This run uses the IHP SG13G2 PDK with a modified .lib file. The gates' delay, capacitance and power values were changed, so the results differ from those of the original IHP SG13G2. The other PDK files (.lef, .gds, wire RC) are unchanged.

<file path="src/rtl/i2c_pkg.sv">
// Shared I2C constants: requester count and arbiter state encoding.
// Imported by the request arbiter and its round-robin picker.
package i2c_pkg;

  localparam int NUM_REQ = 2;
  localparam int ADDR_W  = 7;

  typedef enum logic [1:0] {
    ST_IDLE    = 2'd0,
    ST_GRANT   = 2'd1,
    ST_RELEASE = 2'd2
  } arb_state_t;

endpackage

</file>
<file path="src/rtl/i2c_req_arbiter_rr_pick2.sv">
// Two-way round-robin pick: one-hot next owner from eligibility.
// On a tie the requester that did not own the bus last wins.
module rr_pick2
  import i2c_pkg::*;
(
  input  logic [NUM_REQ-1:0] elig,
  input  logic               last_owner,
  output logic [NUM_REQ-1:0] pick
);

  always_comb begin
    pick = '0;
    case (elig)
      2'b01:   pick = 2'b01;
      2'b10:   pick = 2'b10;
      2'b11:   pick = last_owner ? 2'b01 : 2'b10;
      default: pick = '0;
    endcase
  end

endmodule

</file>
<file path="src/rtl/i2c_req_arbiter.sv">
// Two-requester arbiter for one I2C master: round-robin grant,
// grant timeout with per-requester blocking, muxed datapath.
module i2c_req_arbiter
  import i2c_pkg::*;
#(
  parameter int DATA_DEPTH     = 8,
  parameter int TIMEOUT_CYCLES = 65535
) (
  input  logic                    i_clk,
  input  logic                    i_rst,
  input  logic [NUM_REQ-1:0]      i_req,
  output logic [NUM_REQ-1:0]      o_gnt,
  input  logic [NUM_REQ-1:0]      i_start,
  input  logic [NUM_REQ-1:0]      i_addr_valid,
  input  logic [NUM_REQ-1:0]      i_nbytes_valid,
  input  logic [NUM_REQ-1:0]      i_wdata_valid,
  input  logic [NUM_REQ-1:0]      i_rdata_ready,
  input  logic [2*DATA_DEPTH-1:0] i_addr_bits,
  input  logic [2*DATA_DEPTH-1:0] i_nbytes_bits,
  input  logic [2*DATA_DEPTH-1:0] i_wdata_bits,
  output logic [NUM_REQ-1:0]      o_addr_ready,
  output logic [NUM_REQ-1:0]      o_nbytes_ready,
  output logic [NUM_REQ-1:0]      o_wdata_ready,
  output logic [NUM_REQ-1:0]      o_rdata_valid,
  output logic [NUM_REQ-1:0]      o_nak,
  output logic [DATA_DEPTH-1:0]   o_rdata_bits,
  output logic                    o_m_start,
  output logic                    o_m_addr_valid,
  output logic                    o_m_nbytes_valid,
  output logic                    o_m_wdata_valid,
  output logic                    o_m_rdata_ready,
  input  logic                    i_m_addr_ready,
  input  logic                    i_m_nbytes_ready,
  input  logic                    i_m_wdata_ready,
  input  logic                    i_m_rdata_valid,
  input  logic                    i_m_nak,
  output logic [DATA_DEPTH-1:0]   o_m_addr_bits,
  output logic [DATA_DEPTH-1:0]   o_m_nbytes_bits,
  output logic [DATA_DEPTH-1:0]   o_m_wdata_bits,
  input  logic [DATA_DEPTH-1:0]   i_m_rdata_bits,
  output logic                    o_busy,
  output logic                    o_timeout,
  output logic                    o_timeout_id
);

  localparam int DW = DATA_DEPTH;
  localparam logic [15:0] CNT_MAX = 16'(TIMEOUT_CYCLES - 1);

  arb_state_t        state, state_n;
  logic [NUM_REQ-1:0] gnt_n, blk, blk_n, pick;
  logic [15:0]       cnt, cnt_n;
  logic              last_owner, last_n;
  logic              owner, owner_n;
  logic              timeout_n, toid_n;

  rr_pick2 u_pick (
    .elig       (i_req & ~blk),
    .last_owner (last_owner),
    .pick       (pick)
  );

  always_ff @(posedge i_clk or posedge i_rst) begin
    if (i_rst) begin
      state        <= ST_IDLE;
      o_gnt        <= '0;
      cnt          <= '0;
      blk          <= '0;
      last_owner   <= 1'b1;
      owner        <= 1'b0;
      o_timeout    <= 1'b0;
      o_timeout_id <= 1'b0;
    end else begin
      state        <= state_n;
      o_gnt        <= gnt_n;
      cnt          <= cnt_n;
      blk          <= blk_n;
      last_owner   <= last_n;
      owner        <= owner_n;
      o_timeout    <= timeout_n;
      o_timeout_id <= toid_n;
    end
  end

  // Block bits clear as soon as the requester lets go of i_req.
  always_comb begin
    state_n   = state;
    gnt_n     = o_gnt;
    cnt_n     = cnt;
    blk_n     = blk & i_req;
    last_n    = last_owner;
    owner_n   = owner;
    timeout_n = 1'b0;
    toid_n    = 1'b0;
    case (state)
      ST_IDLE: begin
        if (|pick) begin
          state_n = ST_GRANT;
          gnt_n   = pick;
          owner_n = pick[1];
          cnt_n   = '0;
        end
      end
      ST_GRANT: begin
        if (!i_req[owner]) begin
          state_n = ST_RELEASE;
          gnt_n   = '0;
        end else if (cnt >= CNT_MAX) begin
          state_n       = ST_RELEASE;
          gnt_n         = '0;
          timeout_n     = 1'b1;
          toid_n        = owner;
          blk_n[owner]  = 1'b1;
        end else begin
          cnt_n = cnt + 16'd1;
        end
      end
      ST_RELEASE: begin
        state_n = ST_IDLE;
        last_n  = owner;
      end
      default: state_n = ST_IDLE;
    endcase
  end

  assign o_busy = (state != ST_IDLE);

  // o_gnt is one-hot or zero, so AND-OR muxing needs no owner decode.
  assign o_m_start        = |(o_gnt & i_start);
  assign o_m_addr_valid   = |(o_gnt & i_addr_valid);
  assign o_m_nbytes_valid = |(o_gnt & i_nbytes_valid);
  assign o_m_wdata_valid  = |(o_gnt & i_wdata_valid);
  assign o_m_rdata_ready  = |(o_gnt & i_rdata_ready);

  assign o_m_addr_bits =
    ({DW{o_gnt[0]}} & i_addr_bits[DW-1:0]) |
    ({DW{o_gnt[1]}} & i_addr_bits[2*DW-1:DW]);
  assign o_m_nbytes_bits =
    ({DW{o_gnt[0]}} & i_nbytes_bits[DW-1:0]) |
    ({DW{o_gnt[1]}} & i_nbytes_bits[2*DW-1:DW]);
  assign o_m_wdata_bits =
    ({DW{o_gnt[0]}} & i_wdata_bits[DW-1:0]) |
    ({DW{o_gnt[1]}} & i_wdata_bits[2*DW-1:DW]);

  assign o_addr_ready   = o_gnt & {NUM_REQ{i_m_addr_ready}};
  assign o_nbytes_ready = o_gnt & {NUM_REQ{i_m_nbytes_ready}};
  assign o_wdata_ready  = o_gnt & {NUM_REQ{i_m_wdata_ready}};
  assign o_rdata_valid  = o_gnt & {NUM_REQ{i_m_rdata_valid}};
  assign o_nak          = o_gnt & {NUM_REQ{i_m_nak}};
  assign o_rdata_bits   = i_m_rdata_bits;

endmodule

</file>
<file path="config.mk">
export PLATFORM = ihp-sg13g2
export DESIGN_NAME = i2c_req_arbiter
export DESIGN_NICKNAME = d
export VERILOG_FILES = /design/src/rtl/i2c_pkg.sv /design/src/rtl/i2c_req_arbiter_rr_pick2.sv /design/src/rtl/i2c_req_arbiter.sv
export SDC_FILE = /design/constraint.sdc
export NUM_CORES = 1
export LEC_CHECK = 0
export BUFFER_PORTS_ARGS = -buffer_cell sg13g2_buf_1
export CAP_MARGIN = 20
export CORE_MARGIN = 24
export CORE_UTILIZATION = 48
export CTS_CLUSTER_SIZE = 6
export DETAILED_ROUTE_END_ITERATION = 7
export HOLD_SLACK_MARGIN = 0.02
export LIB_FILES = /design/modified/sg13g2_stdcell_typ_1p20V_25C.lib
export PLACE_DENSITY = 0.95
export SETUP_SLACK_MARGIN = 0.05
export SYNTH_ARGS = -nofsm -noshare
export SYNTH_HDL_FRONTEND = slang
export SYNTH_HIERARCHICAL = 1
export SYNTH_SLANG_ARGS = --single-unit
</file>
<file path="constraint.sdc">
create_clock -name i_clk -period 3.25 [get_ports i_clk]
set_clock_uncertainty 0.2 [all_clocks]
set_input_delay 0.1625 -clock i_clk [delete_from_list [all_inputs] [get_ports i_clk]]
set_output_delay 0.1625 -clock i_clk [all_outputs]
set_load 0.02 [all_outputs]
</file>
<file path="ihp-sg13g2_excerpts/config.mk">
# Some lines of ihp-sg13g2/config.mk
# The design's config.mk overrides what is set with ?=.
export DONT_USE_CELLS += \
sg13g2_lgcp_1 \
sg13g2_sighold \
sg13g2_slgcp_1 \
sg13g2_dfrbp_2
export IO_PLACER_V ?= Metal2
export IO_PLACER_H ?= Metal3
export MIN_ROUTING_LAYER    ?= Metal2
export MAX_ROUTING_LAYER    ?= Metal5
</file>
<file path="ihp-sg13g2_excerpts/tech.lef">
# Some lines of ihp-sg13g2/lef/sg13g2_tech.lef
LAYER Metal1
  TYPE ROUTING ;
  DIRECTION HORIZONTAL ;
  PITCH 0.42 ;
  WIDTH 0.16 ;
END Metal1
LAYER Metal2
  TYPE ROUTING ;
  DIRECTION VERTICAL ;
  PITCH 0.48 ;
  WIDTH 0.20 ;
END Metal2
LAYER Metal3
  TYPE ROUTING ;
  DIRECTION HORIZONTAL ;
  PITCH 0.42 ;
  WIDTH 0.20 ;
END Metal3
LAYER Metal4
  TYPE ROUTING ;
  DIRECTION VERTICAL ;
  PITCH 0.48 ;
  WIDTH 0.20 ;
END Metal4
LAYER Metal5
  TYPE ROUTING ;
  DIRECTION HORIZONTAL ;
  PITCH 0.42 ;
  WIDTH 0.20 ;
END Metal5
# Some lines of ihp-sg13g2/lef/sg13g2_stdcell.lef
SITE CoreSite
  CLASS CORE ;
  SIZE 0.48 BY 3.78 ;
END CoreSite
</file>
<file path="ihp-sg13g2_excerpts/setRC.tcl">
# Some lines of ihp-sg13g2/setRC.tcl
# kohm/um and pF/um, for estimates until the routed wires are extracted.
set_layer_rc -layer Metal2 -resistance 2.53519E-03 -capacitance 1.69121E-04
set_layer_rc -layer Metal3 -resistance 1.54329E-03 -capacitance 1.82832E-04
set_layer_rc -layer Metal4 -resistance 6.31424E-04 -capacitance 1.66454E-04
set_layer_rc -layer Metal5 -resistance 6.84051E-04 -capacitance 8.57431E-05
set_wire_rc -signal -resistance 2.07259E-03 -capacitance 1.73072E-04
set_wire_rc -clock -resistance 2.48603E-03 -capacitance 1.44812E-04
</file>
<file path="ihp-sg13g2_excerpts/modified/cells.lib">
/* modified .lib: these are not the original PDK's values */
/* Excerpt of the modified library that the flow read. Cells: for some kinds of gate, the type with
   the most instances after synthesis (run 1). Some cells of the worst setup path after synthesis
   (run 1) are included. Some of that path's arcs have their delay table, with only the index points
   near the path's slews and loads. Where several tables fit an arc's edges, the slowest sets its
   delay; tables that set no delay on this path are left out. Further tables are examples, with
   their first few index points only. Other cells, attributes and tables are omitted. */
/* /design/modified/sg13g2_stdcell_typ_1p20V_25C.lib (modified) */
library (sg13g2_stdcell_typ_1p20V_25C) {
  delay_model : table_lookup;
  capacitive_load_unit (1,pf);
  leakage_power_unit : "1pW";
  time_unit : "1ns";
  voltage_unit : "1V";
  nom_voltage : 1.2;
  power_lut_template (POWER_7x7ds1) {
    variable_1 : input_transition_time;
    variable_2 : total_output_net_capacitance;
  }
  lu_table_template (TIMING_DELAY_7x7ds1) {
    variable_1 : input_net_transition;
    variable_2 : total_output_net_capacitance;
  }
  power_lut_template (passive_POWER_7x1ds1) {
    variable_1 : input_transition_time;
  }
  cell (sg13g2_a21oi_1) {
    area : 9.072;
    pin (Y) {
      direction : "output";
      function : "!((A1*A2)+B1)";
      timing () {
        related_pin : "B1";
        timing_sense : negative_unate;
        timing_type : combinational;
        when : "(A1 * !A2)";
        cell_fall (TIMING_DELAY_7x7ds1) {
          index_1 ("0.0186, 0.0966");
          index_2 ("0.001, 0.0234");
          values ( \
            "0.0164732, 0.0550213", \
            "0.0325959, 0.089187" \
          );
        }
      }
    }
    pin (A1) {
      direction : "input";
      capacitance : 0.00313448;
      rise_capacitance : 0.00310536;
      fall_capacitance : 0.0031636;
    }
    pin (A2) {
      direction : "input";
      capacitance : 0.00317147;
      rise_capacitance : 0.00321965;
      fall_capacitance : 0.00312329;
    }
    pin (B1) {
      direction : "input";
      capacitance : 0.00299342;
      rise_capacitance : 0.00306675;
      fall_capacitance : 0.0029201;
    }
  }
  cell (sg13g2_a22oi_1) {
    area : 10.8486;
    cell_leakage_power : 280.507;
    pin (Y) {
      direction : "output";
      function : "!((A1*A2)+(B1*B2))";
      internal_power () {
        related_pin : "B2";
        rise_power (POWER_7x7ds1) {
          index_1 ("0.0186, 0.0966, 0.174");
          index_2 ("0.001, 0.0234, 0.039");
          values ( \
            "0.00312684, 0.0034221, 0.00340784", \
            "0.00280686, 0.00314887, 0.00322187", \
            "0.00287018, 0.00312542, 0.0031151" \
          );
        }
      }
    }
    pin (A1) {
      direction : "input";
      capacitance : 0.00322775;
      rise_capacitance : 0.00320379;
      fall_capacitance : 0.00325172;
    }
    pin (A2) {
      direction : "input";
      capacitance : 0.00321952;
      rise_capacitance : 0.00327294;
      fall_capacitance : 0.0031661;
    }
    pin (B1) {
      direction : "input";
      capacitance : 0.00315938;
      rise_capacitance : 0.00330205;
      fall_capacitance : 0.00301673;
    }
    pin (B2) {
      direction : "input";
      capacitance : 0.00313601;
      rise_capacitance : 0.00320194;
      fall_capacitance : 0.00307008;
    }
  }
  cell (sg13g2_and2_1) {
    area : 9.072;
    cell_leakage_power : 221.552;
    pin (X) {
      direction : "output";
      function : "(A*B)";
      timing () {
        related_pin : "A";
        timing_sense : positive_unate;
        timing_type : combinational;
        cell_rise (TIMING_DELAY_7x7ds1) {
          index_1 ("0.0186, 0.0966");
          index_2 ("0.001, 0.0234");
          values ( \
            "0.0477342, 0.097259", \
            "0.0709108, 0.121136" \
          );
        }
      }
    }
    pin (A) {
      direction : "input";
      capacitance : 0.00300022;
      rise_capacitance : 0.00300236;
      fall_capacitance : 0.00299807;
    }
    pin (B) {
      direction : "input";
      capacitance : 0.00299262;
      rise_capacitance : 0.00305561;
      fall_capacitance : 0.00292963;
    }
  }
  cell (sg13g2_buf_1) {
    area : 7.2576;
    cell_leakage_power : 237.182;
    pin (X) {
      direction : "output";
      function : "A";
    }
    pin (A) {
      direction : "input";
      capacitance : 0.00233129;
      rise_capacitance : 0.00236151;
      fall_capacitance : 0.00230107;
    }
  }
  cell (sg13g2_buf_8) {
    area : 23.5872;
    pin (X) {
      direction : "output";
      function : "A";
      timing () {
        related_pin : "A";
        timing_sense : positive_unate;
        timing_type : combinational;
        cell_rise (TIMING_DELAY_7x7ds1) {
          index_1 ("0.0186, 0.0966, 0.174");
          index_2 ("0.001, 0.1872");
          values ( \
            "0.0435789, 0.100395", \
            "0.0730692, 0.130802", \
            "0.0922553, 0.15152" \
          );
        }
      }
    }
    pin (A) {
      direction : "input";
      capacitance : 0.00882275;
      rise_capacitance : 0.00897012;
      fall_capacitance : 0.0086754;
    }
  }
  cell (sg13g2_dfrbpq_1) {
    area : 48.9888;
    cell_leakage_power : 1005.72;
    pin (Q) {
      direction : "output";
      function : "IQ";
      timing () {
        related_pin : "CLK";
        timing_sense : non_unate;
        timing_type : rising_edge;
        cell_rise (TIMING_DELAY_7x7ds1) {
          index_1 ("0.0186, 0.0966, 0.174");
          index_2 ("0.001, 0.0234");
          values ( \
            "0.103166, 0.146227", \
            "0.127963, 0.171403", \
            "0.144904, 0.188265" \
          );
        }
      }
    }
    pin (CLK) {
      direction : "input";
      capacitance : 0.00304665;
      rise_capacitance : 0.00326629;
      fall_capacitance : 0.0027904;
      internal_power () {
        rise_power (passive_POWER_7x1ds1) {
          index_1 ("0.0186, 0.0966");
          values ( \
            "0.0117096, 0.0113001" \
          );
        }
      }
    }
    pin (D) {
      direction : "input";
      capacitance : 0.00156158;
      rise_capacitance : 0.00155048;
      fall_capacitance : 0.00157269;
    }
    pin (RESET_B) {
      direction : "input";
      capacitance : 0.00559533;
      rise_capacitance : 0.00560625;
      fall_capacitance : 0.00558622;
    }
    ff (IQ,IQN) {
      clear : "RESET_B'";
      clocked_on : "CLK";
      next_state : "D";
    }
  }
  cell (sg13g2_inv_1) {
    area : 5.4432;
    cell_leakage_power : 74.9738;
    pin (Y) {
      direction : "output";
      function : "!(A)";
      timing () {
        related_pin : "A";
        timing_sense : negative_unate;
        timing_type : combinational;
        cell_rise (TIMING_DELAY_7x7ds1) {
          index_1 ("0.0186, 0.0966, 0.174");
          index_2 ("0.001, 0.0234");
          values ( \
            "0.0158348, 0.0653706", \
            "0.0306717, 0.0980818", \
            "0.0380837, 0.123993" \
          );
        }
      }
      internal_power () {
        related_pin : "A";
        rise_power (POWER_7x7ds1) {
          index_1 ("0.0186, 0.0966");
          index_2 ("0.001, 0.0234");
          values ( \
            "0.00127543, 0.00164013", \
            "0.00127505, 0.00143711" \
          );
        }
      }
    }
    pin (A) {
      direction : "input";
      capacitance : 0.00272408;
      rise_capacitance : 0.00277324;
      fall_capacitance : 0.00267492;
    }
  }
  cell (sg13g2_mux2_1) {
    area : 18.144;
    cell_leakage_power : 285.753;
    pin (X) {
      direction : "output";
      function : "(!S*A0)+(S*A1)";
      timing () {
        related_pin : "A0";
        timing_sense : positive_unate;
        timing_type : combinational;
        cell_rise (TIMING_DELAY_7x7ds1) {
          index_1 ("0.0186, 0.0966");
          index_2 ("0.001, 0.0234");
          values ( \
            "0.074652, 0.141382", \
            "0.108209, 0.175254" \
          );
        }
      }
    }
    pin (A0) {
      direction : "input";
      capacitance : 0.00300299;
      rise_capacitance : 0.00304885;
      fall_capacitance : 0.00295713;
    }
    pin (A1) {
      direction : "input";
      capacitance : 0.00311538;
      rise_capacitance : 0.00316105;
      fall_capacitance : 0.00306971;
    }
    pin (S) {
      direction : "input";
      capacitance : 0.00545433;
      rise_capacitance : 0.00550432;
      fall_capacitance : 0.00540435;
    }
  }
  cell (sg13g2_nand2_1) {
    area : 7.2576;
    cell_leakage_power : 90.9951;
    pin (Y) {
      direction : "output";
      function : "!(A*B)";
    }
    pin (A) {
      direction : "input";
      capacitance : 0.00337654;
      rise_capacitance : 0.00342534;
      fall_capacitance : 0.00332774;
    }
    pin (B) {
      direction : "input";
      capacitance : 0.0034844;
      rise_capacitance : 0.00362236;
      fall_capacitance : 0.00334643;
    }
  }
  cell (sg13g2_nand4_1) {
    area : 10.8864;
    pin (Y) {
      direction : "output";
      function : "!(A*B*C*D)";
      timing () {
        related_pin : "B";
        timing_sense : negative_unate;
        timing_type : combinational;
        cell_fall (TIMING_DELAY_7x7ds1) {
          index_1 ("0.0186, 0.0966, 0.174");
          index_2 ("0.001, 0.0234");
          values ( \
            "0.0455828, 0.159487", \
            "0.0621469, 0.179984", \
            "0.073943, 0.199421" \
          );
        }
      }
    }
    pin (A) {
      direction : "input";
      capacitance : 0.00335911;
      rise_capacitance : 0.00339589;
      fall_capacitance : 0.00332231;
    }
    pin (B) {
      direction : "input";
      capacitance : 0.0035221;
      rise_capacitance : 0.00363517;
      fall_capacitance : 0.00340902;
    }
    pin (C) {
      direction : "input";
      capacitance : 0.00354401;
      rise_capacitance : 0.00367195;
      fall_capacitance : 0.00341607;
    }
    pin (D) {
      direction : "input";
      capacitance : 0.00350923;
      rise_capacitance : 0.00365189;
      fall_capacitance : 0.00336658;
    }
  }
  cell (sg13g2_nor2_1) {
    area : 7.2576;
    cell_leakage_power : 89.5574;
    pin (Y) {
      direction : "output";
      function : "!(A+B)";
      timing () {
        related_pin : "A";
        timing_sense : negative_unate;
        timing_type : combinational;
        cell_rise (TIMING_DELAY_7x7ds1) {
          index_1 ("0.0186, 0.0966");
          index_2 ("0.001, 0.0234, 0.039");
          values ( \
            "0.0335583, 0.138334, 0.210157", \
            "0.0524885, 0.163232, 0.235297" \
          );
        }
      }
    }
    pin (A) {
      direction : "input";
      capacitance : 0.00331434;
      rise_capacitance : 0.00328328;
      fall_capacitance : 0.00334541;
    }
    pin (B) {
      direction : "input";
      capacitance : 0.00318178;
      rise_capacitance : 0.00326212;
      fall_capacitance : 0.00310142;
    }
  }
  cell (sg13g2_o21ai_1) {
    area : 9.072;
    cell_leakage_power : 217.821;
    pin (Y) {
      direction : "output";
      function : "!((A1+A2)*B1)";
      timing () {
        related_pin : "A2";
        timing_sense : negative_unate;
        timing_type : combinational;
        cell_rise (TIMING_DELAY_7x7ds1) {
          index_1 ("0.0186, 0.0966, 0.174");
          index_2 ("0.001, 0.0234");
          values ( \
            "0.0462022, 0.170928", \
            "0.0694389, 0.199074", \
            "0.0857482, 0.226568" \
          );
        }
      }
    }
    pin (A1) {
      direction : "input";
      capacitance : 0.00445045;
      rise_capacitance : 0.00457272;
      fall_capacitance : 0.00432817;
    }
    pin (A2) {
      direction : "input";
      capacitance : 0.00440959;
      rise_capacitance : 0.00465635;
      fall_capacitance : 0.00416283;
    }
    pin (B1) {
      direction : "input";
      capacitance : 0.00423671;
      rise_capacitance : 0.0043555;
      fall_capacitance : 0.00411792;
    }
  }
  cell (sg13g2_or4_1) {
    area : 14.5152;
    cell_leakage_power : 249.459;
    pin (X) {
      direction : "output";
      function : "(A+B+C+D)";
      timing () {
        related_pin : "B";
        timing_sense : positive_unate;
        timing_type : combinational;
        cell_fall (TIMING_DELAY_7x7ds1) {
          index_1 ("0.0966, 0.174");
          index_2 ("0.001, 0.0234");
          values ( \
            "0.193301, 0.274295", \
            "0.211721, 0.293282" \
          );
        }
      }
    }
    pin (A) {
      direction : "input";
      capacitance : 0.00271724;
      rise_capacitance : 0.00273107;
      fall_capacitance : 0.00270341;
    }
    pin (B) {
      direction : "input";
      capacitance : 0.00262201;
      rise_capacitance : 0.00265886;
      fall_capacitance : 0.00258516;
    }
    pin (C) {
      direction : "input";
      capacitance : 0.00258761;
      rise_capacitance : 0.00264114;
      fall_capacitance : 0.00253409;
    }
    pin (D) {
      direction : "input";
      capacitance : 0.0025014;
      rise_capacitance : 0.0026109;
      fall_capacitance : 0.00239191;
    }
  }
  cell (sg13g2_xnor2_1) {
    area : 14.5152;
    cell_leakage_power : 206.453;
    pin (Y) {
      direction : "output";
      function : "!(A^B)";
      timing () {
        related_pin : "A";
        timing_sense : non_unate;
        timing_type : combinational;
        cell_rise (TIMING_DELAY_7x7ds1) {
          index_1 ("0.0186, 0.0966");
          index_2 ("0.001, 0.0234, 0.039");
          values ( \
            "0.0505884, 0.173366, 0.257003", \
            "0.0762022, 0.203282, 0.287257" \
          );
        }
      }
    }
    pin (A) {
      direction : "input";
      capacitance : 0.00584666;
      rise_capacitance : 0.00588118;
      fall_capacitance : 0.00581214;
    }
    pin (B) {
      direction : "input";
      capacitance : 0.00529184;
      rise_capacitance : 0.00531399;
      fall_capacitance : 0.00526969;
    }
  }
}
</file>
The following results are with the modified .lib, not the original.
Yosys cells after proc, flatten, opt, wreduce, memory -nomap -nowiden. Cells that the tools add are included.

Add/subtract/negate cells: 1. Order comparisons: 3. Equal/unequal tests: 9. Muxes and demuxes: 27. Bitwise operators: 23. Reduce and logical (&&, ||, !) cells: 14.

Operator list (number): 8-bit AND (6); 16-bit two-way mux (3); 16-bit one-hot mux with 2 select lines (1); 2-bit AND (12); 8-bit OR (3); 2-bit two-way mux (10); 16-bit by 1-bit adder with 16-bit output, second input constant (1); 16-bit greater-or-equal comparator, second input constant (1); 2-bit OR reduction (6); 1-bit two-way mux (9); 2-bit one-hot mux with 2 select lines (2); 2-bit equality test, second input constant (3); 2-bit inequality test, second input constant (3); 2-bit one-hot mux with 3 select lines (1); 2-bit by 1-bit equality test with 1-bit output, second input constant (2); 2-bit AND reduction (2); 4-bit AND reduction (1); 2-bit nonzero test (2); 3-bit inequality test, second input constant (1); 3-bit AND reduction (1); 2-bit logical NOT (1); 1-bit by 2-bit < comparator with 1-bit output, second input constant (1); 2-bit inverter (1); 2-bit OR (1); other kinds (3) (3).

Flip-flop bits (word level): 26. Input bits: 75. Output and inout bits: 52. Logic and storage cells: 85.

Longest topological paths before layout. Gate-level depths: netlist (run 1).

Depth after elaboration: 8. Mapped depth: 9. Mapped depth without buffers: 9.

Cells and area by module. The synthesis (run 1) kept the hierarchy.

By module, submodules not included: i2c_req_arbiter (times used 1, cells each 228, area each 3059.7 sq um, seq. area each 1273.7 sq um); rr_pick2 (times used 1, cells each 4, area each 32.7 sq um, seq. area each 0.0 sq um).

Least setup slack after synthesis (run 1). No wires, ideal clock.

Path kind: register to register. Start point: register cnt[5]. End point: register cnt[12]. Setup time: 0.082 ns. Arrival time: 0.809 ns. Data required time: 2.968 ns. Setup slack: 2.159 ns. Cell stages (with the launch flop): 8. Buffers on the path: 2. Period minus slack after synthesis: 1.091 ns. Path through: dfrbpq_1 -> nand4_1 -> or4_1 -> buf_4 -> a21oi_2 -> buf_8 -> a21oi_1 -> o21ai_1.

Longest elaborated chain between the ends: 4. Elaborated cells on any way between the ends: 7. Classes of those cells: add/sub: 1; order compare: 1; eq/ne: 1; mux: 3; reduce/logical: 1.

Ends and longest elaborated chain: start: declaration (RTL line i2c_req_arbiter.sv:51) `logic [15:0] cnt, cnt_n;`; start signal: assignment (RTL line i2c_req_arbiter.sv:75) `cnt <= cnt_n;`; 16-bit by 1-bit adder with 16-bit output (RTL line i2c_req_arbiter.sv:114) `cnt_n = cnt + 16'd1;`; 16-bit two-way mux (RTL line i2c_req_arbiter.sv:107) `end else if (cnt >= CNT_MAX) begin`; 16-bit two-way mux (RTL line i2c_req_arbiter.sv:104) `if (!i_req[owner]) begin`; 16-bit one-hot mux with 2 select lines (RTL line i2c_req_arbiter.sv:94) `case (state)`.

Several ways; a longest one is shown, not always the timed one. The select of a mux whose other input is x is not followed. A chain may end at the register's enable or synchronous reset.

Worst setup path after layout (run 1).
Start point: input i_req[1]. End point: register cnt[1].

Longest elaborated chain between the ends: 6. Elaborated cells on any way between the ends: 11. Classes of those cells: eq/ne: 5; mux: 3; bitwise: 1; reduce/logical: 2.

Ends and longest elaborated chain: start: declaration (RTL line i2c_req_arbiter.sv:11) `input logic [NUM_REQ-1:0] i_req,`; 2-bit AND (*) (RTL line i2c_req_arbiter.sv:57) `.elig (i_req & ~blk),`; 2-bit equality test / 2-bit by 1-bit equality test with 1-bit output (equally long branches) (RTL line i2c_req_arbiter_rr_pick2.sv:13) `case (elig)`; 2-bit one-hot mux with 3 select lines (*) (RTL line i2c_req_arbiter_rr_pick2.sv:13); net pick[0] (RTL line i2c_req_arbiter.sv:50) `logic [NUM_REQ-1:0] gnt_n, blk, blk_n, pick;`; 2-bit OR reduction (*) (RTL line i2c_req_arbiter.sv:96) `if (|pick) begin`; 2-bit inequality test (no source line) (*); 4-bit AND reduction (no source line) (*).

The timed path passes the listed nets; every way through them passes the cells marked *. The select of a mux whose other input is x is not followed.

Use of the excerpt's cells after synthesis (run 1).
Instances and area: inv_1 (number 45, area 244.9 sq um); a22oi_1 (number 32, area 347.2 sq um); dfrbpq_1 (number 26, area 1273.7 sq um); o21ai_1 (number 18, area 163.3 sq um); buf_1 (number 16, area 116.1 sq um); nand2_1 (number 13, area 94.3 sq um); a21oi_1 (number 12, area 108.9 sq um); and2_1 (number 12, area 108.9 sq um); nor2_1 (number 9, area 65.3 sq um); nand4_1 (number 8, area 87.1 sq um); buf_8 (number 1, area 23.6 sq um); mux2_1 (number 1, area 18.1 sq um); or4_1 (number 1, area 14.5 sq um); xnor2_1 (number 1, area 14.5 sq um); other types (15) (number 37, area 411.9 sq um); all cells (number 232, area 3092.3 sq um).

Cell delays on the worst setup path before layout (run 1). No wires, ideal clock.

Path kind: register to register. Clock arrival at the launching flip-flop: 0.0000 ns.

Arcs: dfrbpq_1 (arc CLK->Q, edges rise->rise, input slew 0.0000 ns, load capacitance 0.0194 pF, arc delay 0.1325 ns); nand4_1 (arc B->Y, edges rise->fall, input slew 0.0579 ns, load capacitance 0.0156 pF, arc delay 0.1293 ns); or4_1 (arc B->X, edges fall->fall, input slew 0.1305 ns, load capacitance 0.0036 pF, arc delay 0.2110 ns); buf_4 (arc A->X, edges fall->fall, input slew 0.0415 ns, load capacitance 0.0188 pF, arc delay 0.0670 ns); a21oi_2 (arc A2->Y, edges fall->rise, input slew 0.0235 ns, load capacitance 0.0297 pF, arc delay 0.1016 ns); buf_8 (arc A->X, edges rise->rise, input slew 0.1095 ns, load capacitance 0.0361 pF, arc delay 0.0872 ns); a21oi_1 (arc B1->Y, edges rise->fall, input slew 0.0275 ns, load capacitance 0.0042 pF, arc delay 0.0240 ns); o21ai_1 (arc A2->Y, edges fall->rise, input slew 0.0425 ns, load capacitance 0.0016 pF, arc delay 0.0564 ns).

Arrival time: 0.8090 ns. Data required time: 2.9684 ns. Setup slack: 2.1594 ns.

The following results are with the modified .lib, not the original.
==> flow_summary.json, run 1 <==
{
  "cts_root_buf": "buf_4",
  "fill_cells": 298,
  "diodes": 0,
  "min_from": "cnt[3]",
  "power_frac_comb_pct": 47.5,
  "initial_core_util_pct": 51.05,
  "rows": 20,
  "drt-total-wl_um": 9436,
  "grt_pass1_vias": 1918,
  "avgViaCountPerCell": 5.930,
  "htree_levels": 2,
  "track_usage_pct": 7.674,
  "setup_violations": 0,
  "synthMuxAreaShare_pct": 0.5867,
  "drc": 0,
  "swShare_pct": 39.67,
  "io_pins": 127,
  "vias": 2111,
  "clockBufferDepth": 2,
  "syn_area_um2": 3094,
  "taps": 0,
  "end_kind": "flip-flop",
  "synth-seq-area-share_pct": 41.19,
  "timing.fmax_mhz": 661.9,
  "peakVddDrop_v": 0.002775,
  "syn_inst": 232,
  "synth_warnings": 4,
  "drt_iter0_drc": 143,
  "grt_max_degree": 9,
  "status": "finished, final reports clean",
  "syn_area_per_cell_um2": 13.33,
  "fin_nets": 431,
  "core_um2": 6060,
  "synthFlopType": "dfrbpq_1",
  "antenna_found_initial": 0,
  "synth-compound-area-share_pct": 22.96,
  "reg2reg_depth": 8,
  "dp_hpwl_um": 8183,
  "layout_common_cells": "128 x buf_1, 47 x inv_1, 32 x a22oi_1, 26 x dfrbpq_1, 18 x o21ai_1",
  "critPathLaunchType": "input pin",
  "post_drt_wl_per_cell_um": 26.51,
  "hold_viol_final": 0,
  "crit_required_ps": 3120,
  "numCtsBuffers": 5,
  "ys_ff_latch": 26,
  "ant_nets": 0,
  "gr-total-overflow": 0,
  "p_per_area_nw_per_um2": 329.4,
  "drv_fanout": 0,
  "synth_comb_area_leader": "compound AO/OA/AOI/OAI gates",
  "finalWorstSetupSlack_ps": 1739,
  "crit_arrival_ps": 1380,
  "slew_viol_final": 0,
  "finalSetupTns_ps": 0,
  "clock_latency_ps": 150,
  "yosys.area_share.simple_pct": 20.95,
  "layout_commonest_cell": "buf_1",
  "cts.sinks": 26,
  "cts_tree": "done",
  "worst_hold_path_type": "flip-flop to flip-flop",
  "whs_path_depth": 1,
  "path_clk_slew_ps": 40,
  "rrSetupSlack_ps": 1800,
  "drive_above_1_share_pct": 2.528,
  "drt-pass1-iter-count": 4,
  "seq_power_share_pct": 42.7,
  "syn_nets": 307,
  "grt_pass1_wl_um": 13850,
  "synthXorXnorAreaFrac_pct": 0.9388,
  "critPathKind": "input pin to flip-flop",
  "worstReg2RegEnd": "cnt[1]",
  "syn_to_final_growth_pct": 31.50,
  "finalCriticalPeriod_ps": 1511,
  "p_int_w": 0.0008082,
  "p_leak_nw": 208.5,
  "cp_max_fo": 7,
  "maxCapViolations": 0,
  "clkPwrFrac_pct": 9.8,
  "hold-path-endpoint": "cnt[3]",
  "worstMarginPinSlew_ps": 302.2,
  "reg2reg_from": "cnt[5]",
  "maxSlewHeadroom_pct": 87.95,
  "fp.dieArea_um2": 16460,
  "power_switching_w": 0.0005316,
  "synth_cell_types": 29,
  "gp_congestion": 0.6464,
  "fp.dieH_um": 128.3,
  "final_util_pct": 67.13,
  "layout_worst_path_cycle_share_pct": 46.49,
  "die_w_um": 128.3,
  "place_ws_ps": 1837,
  "port_buffers": 110,
  "rsz0062_at_grt": "false"
}
[timing repair]
| item | 4_1_cts | 5_1_grt |
|---|---|---|
| hold buffers | 8 | 0 |
| setup buffers | 0 | 0 |
| endpoints found under the hold margin | 10 | 0 |
| resized for setup | 0 | 0 |
[power by group through the flow]
stage                     clock network, W  registers, W  logic [W]
after floorplan                          0      0.000565   0.000439
after global placement                   0      0.000574   0.000609
after detailed placement                 0      0.000577   0.000633
after CTS                         0.000135      0.000572   0.000635
after global routing              0.000145      0.000578   0.000695
final                             0.000131      0.000572   0.000637
[cell families (layout without fill, tap and decap cells)]
logic type,count (synthesis),count (layout)
compound gates,69,69
xor+xnor,2,2
buf+inv,64,188
flops,26,26
mux,1,1
simple gates,70,70
[sequential cells by signal, indices dropped and copies added, names as in the netlist]
| name | count |
|---|---|
| blk | 2 |
| cnt | 16 |
| last_owner | 1 |
| o_gnt | 2 |
| o_timeout | 1 |
| o_timeout_id | 1 |
| owner | 1 |
| state | 2 |
[worst max path at each step]
stage,startpoint,end,slack (ps),cells after the start
global placement,cnt[5],cnt[1],1900,8
CTS,i_req[1],cnt[1],1770,13
detailed placement,cnt[5],cnt[1],1840,8
floorplan,cnt[5],cnt[12],2160,7
finish,i_req[1],cnt[1],1740,13
global route,i_req[1],cnt[7],1660,13
[critical path, stage by stage]
cell           delay (ps)
dlygate4sd3_1         270
buf_1                  70
nor2b_1               110
nand2b_1               50
and2_1                 80
nor2_1                 60
nor2b_1                50
a21oi_2                80
buf_1                 130
buf_1                 140
inv_1                  70
o21ai_1                40
a21o_1                 80
[final cells by class]
cell class	count	area [um2]	share of cell area [%]
clock buffers	5	72.58	1.784
clock inverters	2	10.89	0.2676
inverters	45	244.9	6.021
multi-input cells	142	1406	34.57
flip-flops and latches	26	1274	31.31
repair buffers	136	1060	26.05
[stage by stage]
| stage | total power (W) | hold slack, ps | cell area, um2 | instances |
|---|---|---|---|---|
| 6_report | 0.001340 | 19.22 | 4068 | 356 |
| 5_1_grt | 0.001418 | 38.67 | 4068 | 356 |
| 4_1_cts | 0.001341 | 20.11 | 4068 | 356 |
| 3_5_place_dp | 0.001209 | -8.112 | 3854 | 341 |
| 3_3_place_gp | 0.001184 | -16.02 | 3854 | 341 |
| 2_1_floorplan | 0.001003 | -23.40 | 3094 | 232 |
[cells in the mapped netlist, types with 2 or more instances]
cell / count / area, um2
a21o_1: 6 / 76.20
a21oi_1: 12 / 108.9
a22oi_1: 32 / 347.2
and2_1: 12 / 108.9
buf_1: 16 / 116.1
buf_4: 2 / 29.03
dfrbpq_1: 26 / 1274
inv_1: 45 / 244.9
nand2_1: 13 / 94.35
nand2b_1: 3 / 27.22
nand3_1: 4 / 36.29
nand3b_1: 2 / 25.40
nand4_1: 8 / 87.09
nor2_1: 9 / 65.32
nor2b_1: 6 / 54.43
nor3_1: 5 / 45.36
nor4_1: 2 / 21.77
o21ai_1: 18 / 163.3
[metal layers]
| layer | wire length [um] | track usage, % | share of wire (%) |
|---|---|---|---|
| Metal2 | 4190 | 19.08 | 44 |
| Metal3 | 4759 | 12.27 | 50 |
| Metal4 | 485 | 0.1433 | 5.1 |
| Metal5 | 0 | 0 | 0 |
No activity file was read; power rests on OpenSTA's default activity.
==> run 2, diff against run 1 <==
Settings changed: ABC_AREA set to 1, CORE_UTILIZATION 48 to 46, PLACE_DENSITY 0.95 to 0.94.
Clock period 3.25 ns to 1.55 ns, I/O delays scaled along.
The following results are with the modified .lib, not the original.
==> run 2 against run 1 <==
Critical path type unchanged; utilization fell by 0.24 points; highest routed layer unchanged; largest power group is now sequential cells; count of clock-buffer cells in the layout did not move; critical path depth fell by 1; via count rose by 6.3%; area after synthesis rose by 8.3%.
==> flow_summary.json, run 2 <==
{
  "antenna_found_initial": 0,
  "worst_hold_path_type": "flip-flop to flip-flop",
  "worstMarginPinSlew_ps": 184.2,
  "cp_slowest_cell": "dlygate4sd3_1",
  "p_int_w": 0.001602,
  "avgViaCountPerCell": 5.243,
  "reg2reg_from": "blk[0]",
  "syn_inst": 293,
  "synthFlopType": "dfrbpq_1",
  "peakVddDrop_v": 0.01033,
  "worstReg2RegEnd": "cnt[1]",
  "io_pins": 127,
  "gp_congestion": 0.6562,
  "yosys.area.top_type": "dfrbpq_1",
  "multi_input_area_um2": 1531,
  "regMostFlops": "cnt",
  "place_inst": 403,
  "syn_area_per_cell_um2": 11.44,
  "fin_area_um2": 4511,
  "max_stage_delay_ps": 270,
  "fin_cells": 428,
  "grt_pass1_vias": 2116,
  "grt_max_degree": 9,
  "fp.dieArea_um2": 17780,
  "maxSlewHeadroom_pct": 92.65,
  "path_delay_family": "simple AND/OR/NAND/NOR gates",
  "yosys-top-cells-count": "76 x nand2_1, 65 x inv_1, 44 x o21ai_1",
  "place_ws_ps": 359.4,
  "whs_path_depth": 1,
  "synth.area.top_cells": "dfrbpq_1 38%, nand2_1 16%, o21ai_1 12%, inv_1 11%, nand3_1 4.1%",
  "cts_root_buf": "buf_4",
  "layout_common_cells": "125 x buf_1, 76 x nand2_1, 67 x inv_1, 44 x o21ai_1, 26 x dfrbpq_1",
  "numCtsBuffers": 5,
  "cts.sinks": 26,
  "core_um2": 6744,
  "fp.dieH_um": 133.4,
  "crit_arrival_ps": 1220,
  "post_drt_wl_per_cell_um": 25.32,
  "fill_cells": 340,
  "drt-pass1-iter-count": 4,
  "layout_commonest_cell": "buf_1",
  "rows": 21,
  "postCtsSetupBuffers": 0,
  "htree_levels": 2,
  "drt-total-wl_um": 10840,
  "rrSetupSlack_ps": 400,
  "drt_iter0_drc": 207,
  "power_switching_w": 0.001052,
  "fin_nets": 503,
  "synth-seq-area-share_pct": 38.01,
  "finalCriticalPeriod_ps": 1349,
  "path_buf_inv": 3,
  "clkPwrFrac_pct": 10.5,
  "clockBufferDepth": 2,
  "clock_latency_ps": 150,
  "drv_fanout": 0,
  "hold-path-endpoint": "cnt[0]",
  "synth_warnings": 4,
  "initial_core_util_pct": 49.69,
  "die_w_um": 133.4,
  "cp_max_fo": 8,
  "reg2reg_depth": 10,
  "crit_required_ps": 1420,
  "power_frac_comb_pct": 44.3,
  "maxCapViolations": 0,
  "path_clk_slew_ps": 40,
  "setup_violations": 0,
  "cts_tree": "done",
  "p_per_area_nw_per_um2": 588.4,
  "min_from": "cnt[0]",
  "seq_power_share_pct": 45.1,
  "syn_area_um2": 3351,
  "crit_top_cell": "nand2_1",
  "syn_to_final_growth_pct": 34.60,
  "diodes": 0,
  "syn_nets": 368,
  "finalSetupTns_ps": 0,
  "cp_cell_sequence": "dlygate4sd3_1 -> buf_1 -> nor2b_1 -> nand2_1 -> nand2_1 -> nor2_1 -> nor2_1 -> nand2_1 -> nand2_2 -> buf_1 -> nand2_1 -> a22oi_1",
  "port_buffers": 110,
  "seqCellArea_um2": 1274,
  "ys_ff_latch": 26,
  "synth_cell_types": 21,
  "swShare_pct": 39.64,
  "timing.fmax_mhz": 741.3,
  "hold_viol_final": 0,
  "ant_nets": 0,
  "power_w": 0.002654,
  "critPathLaunchType": "input pin",
  "finalWorstSetupSlack_ps": 201.0,
  "largest_reg_flops": 16,
  "end_kind": "flip-flop",
  "rsz0062_at_grt": "false",
  "drive_above_1_share_pct": 7.009,
  "grt_pass1_wl_um": 16000,
  "place_area_um2": 4133,
  "critPathKind": "input pin to flip-flop",
  "drc": 0,
  "p_leak_nw": 230.6,
  "slew_viol_final": 0,
  "taps": 0,
  "synth.top_cell.area_share_pct": 38.01,
  "layout_worst_path_cycle_share_pct": 87.03,
  "yosysMostFrequentCell": "nand2_1",
  "track_usage_pct": 8.250,
  "status": "finished, final reports clean",
  "dp_hpwl_um": 8264,
  "gr-total-overflow": 0,
  "vias": 2244
}
run 2: cell types whose count changed in the layout (fill, tap and decap cells not counted), sizes merged, moves of 11 or more:
cell | before | now
nand2 | 13 | 87
a22oi | 32 | 3
nand3 | 4 | 15
inv | 47 | 74
o21ai | 18 | 44
and2 | 12 | 0
run 2: logic make-up (layout without fill, tap and decap cells):
kind of cell    Yosys count  count (layout)  share of synthesized area [%]
simple gates            124             124                          29.67
buf+inv                  88             223                          16.30
compound gates           52              52                          14.72
flops                    26              26                          38.01
xor+xnor                  3               3                          1.299
run 2: layer usage:
metal | share of wire, % | wire length [um] | up-vias | track usage, %
Metal5 | 0 | 0 | - | 0
Metal4 | 3.7 | 402 | 0 | 0.1820
Metal3 | 46 | 4961 | 75 | 12.84
Metal2 | 51 | 5474 | 1005 | 20.93
Metal1 | - | - | 1164 | -
run 2: through the flow:
| stage | hold slack, ps | util [%] |
|---|---|---|
| after global routing | 29.36 | 66.88 |
| after detailed placement | -44.90 | 61.29 |
| after floorplan | -55.30 | - |
| after CTS | 20.51 | 66.88 |
| after global placement | -44.90 | 61.29 |
| final | 14.77 | 66.88 |
run 2: how the worst max path moves through the flow:
stage          cells after the start      from  endpoint  slack, ps
2_1_floorplan                      9    blk[0]    cnt[1]        620
3_3_place_gp                      11  i_req[0]    cnt[1]        410
3_5_place_dp                      11  i_req[0]    cnt[1]        360
4_1_cts                           12  i_req[0]    cnt[1]        230
5_1_grt                           12  i_req[0]    cnt[1]        110
6_report                          12  i_req[0]    cnt[1]        200
run 2: power groups by stage:
stage                     clock, W  combinational (W)  sequential, W
after floorplan                  0           0.000763        0.00119
after global placement           0            0.00108        0.00120
after detailed placement         0            0.00111        0.00121
after CTS                 0.000281            0.00116        0.00120
after global routing      0.000312            0.00128        0.00121
final                     0.000279            0.00118        0.00120
run 2: final cells by class:
| class | instances | area share (%) |
|---|---|---|
| sequential | 26 | 28.24 |
| inverter | 72 | 9.131 |
| clock inverter | 2 | 0.2414 |
| clock buffer | 5 | 1.609 |
| multi-input combinational | 179 | 33.95 |
| timing repair buffer | 144 | 26.83 |
run 2: timing repair:
item,CTS,global route
hold endpoints to repair,26,0
resized for setup,0,0
setup endpoints to repair,0,0
hold buffers,18,0
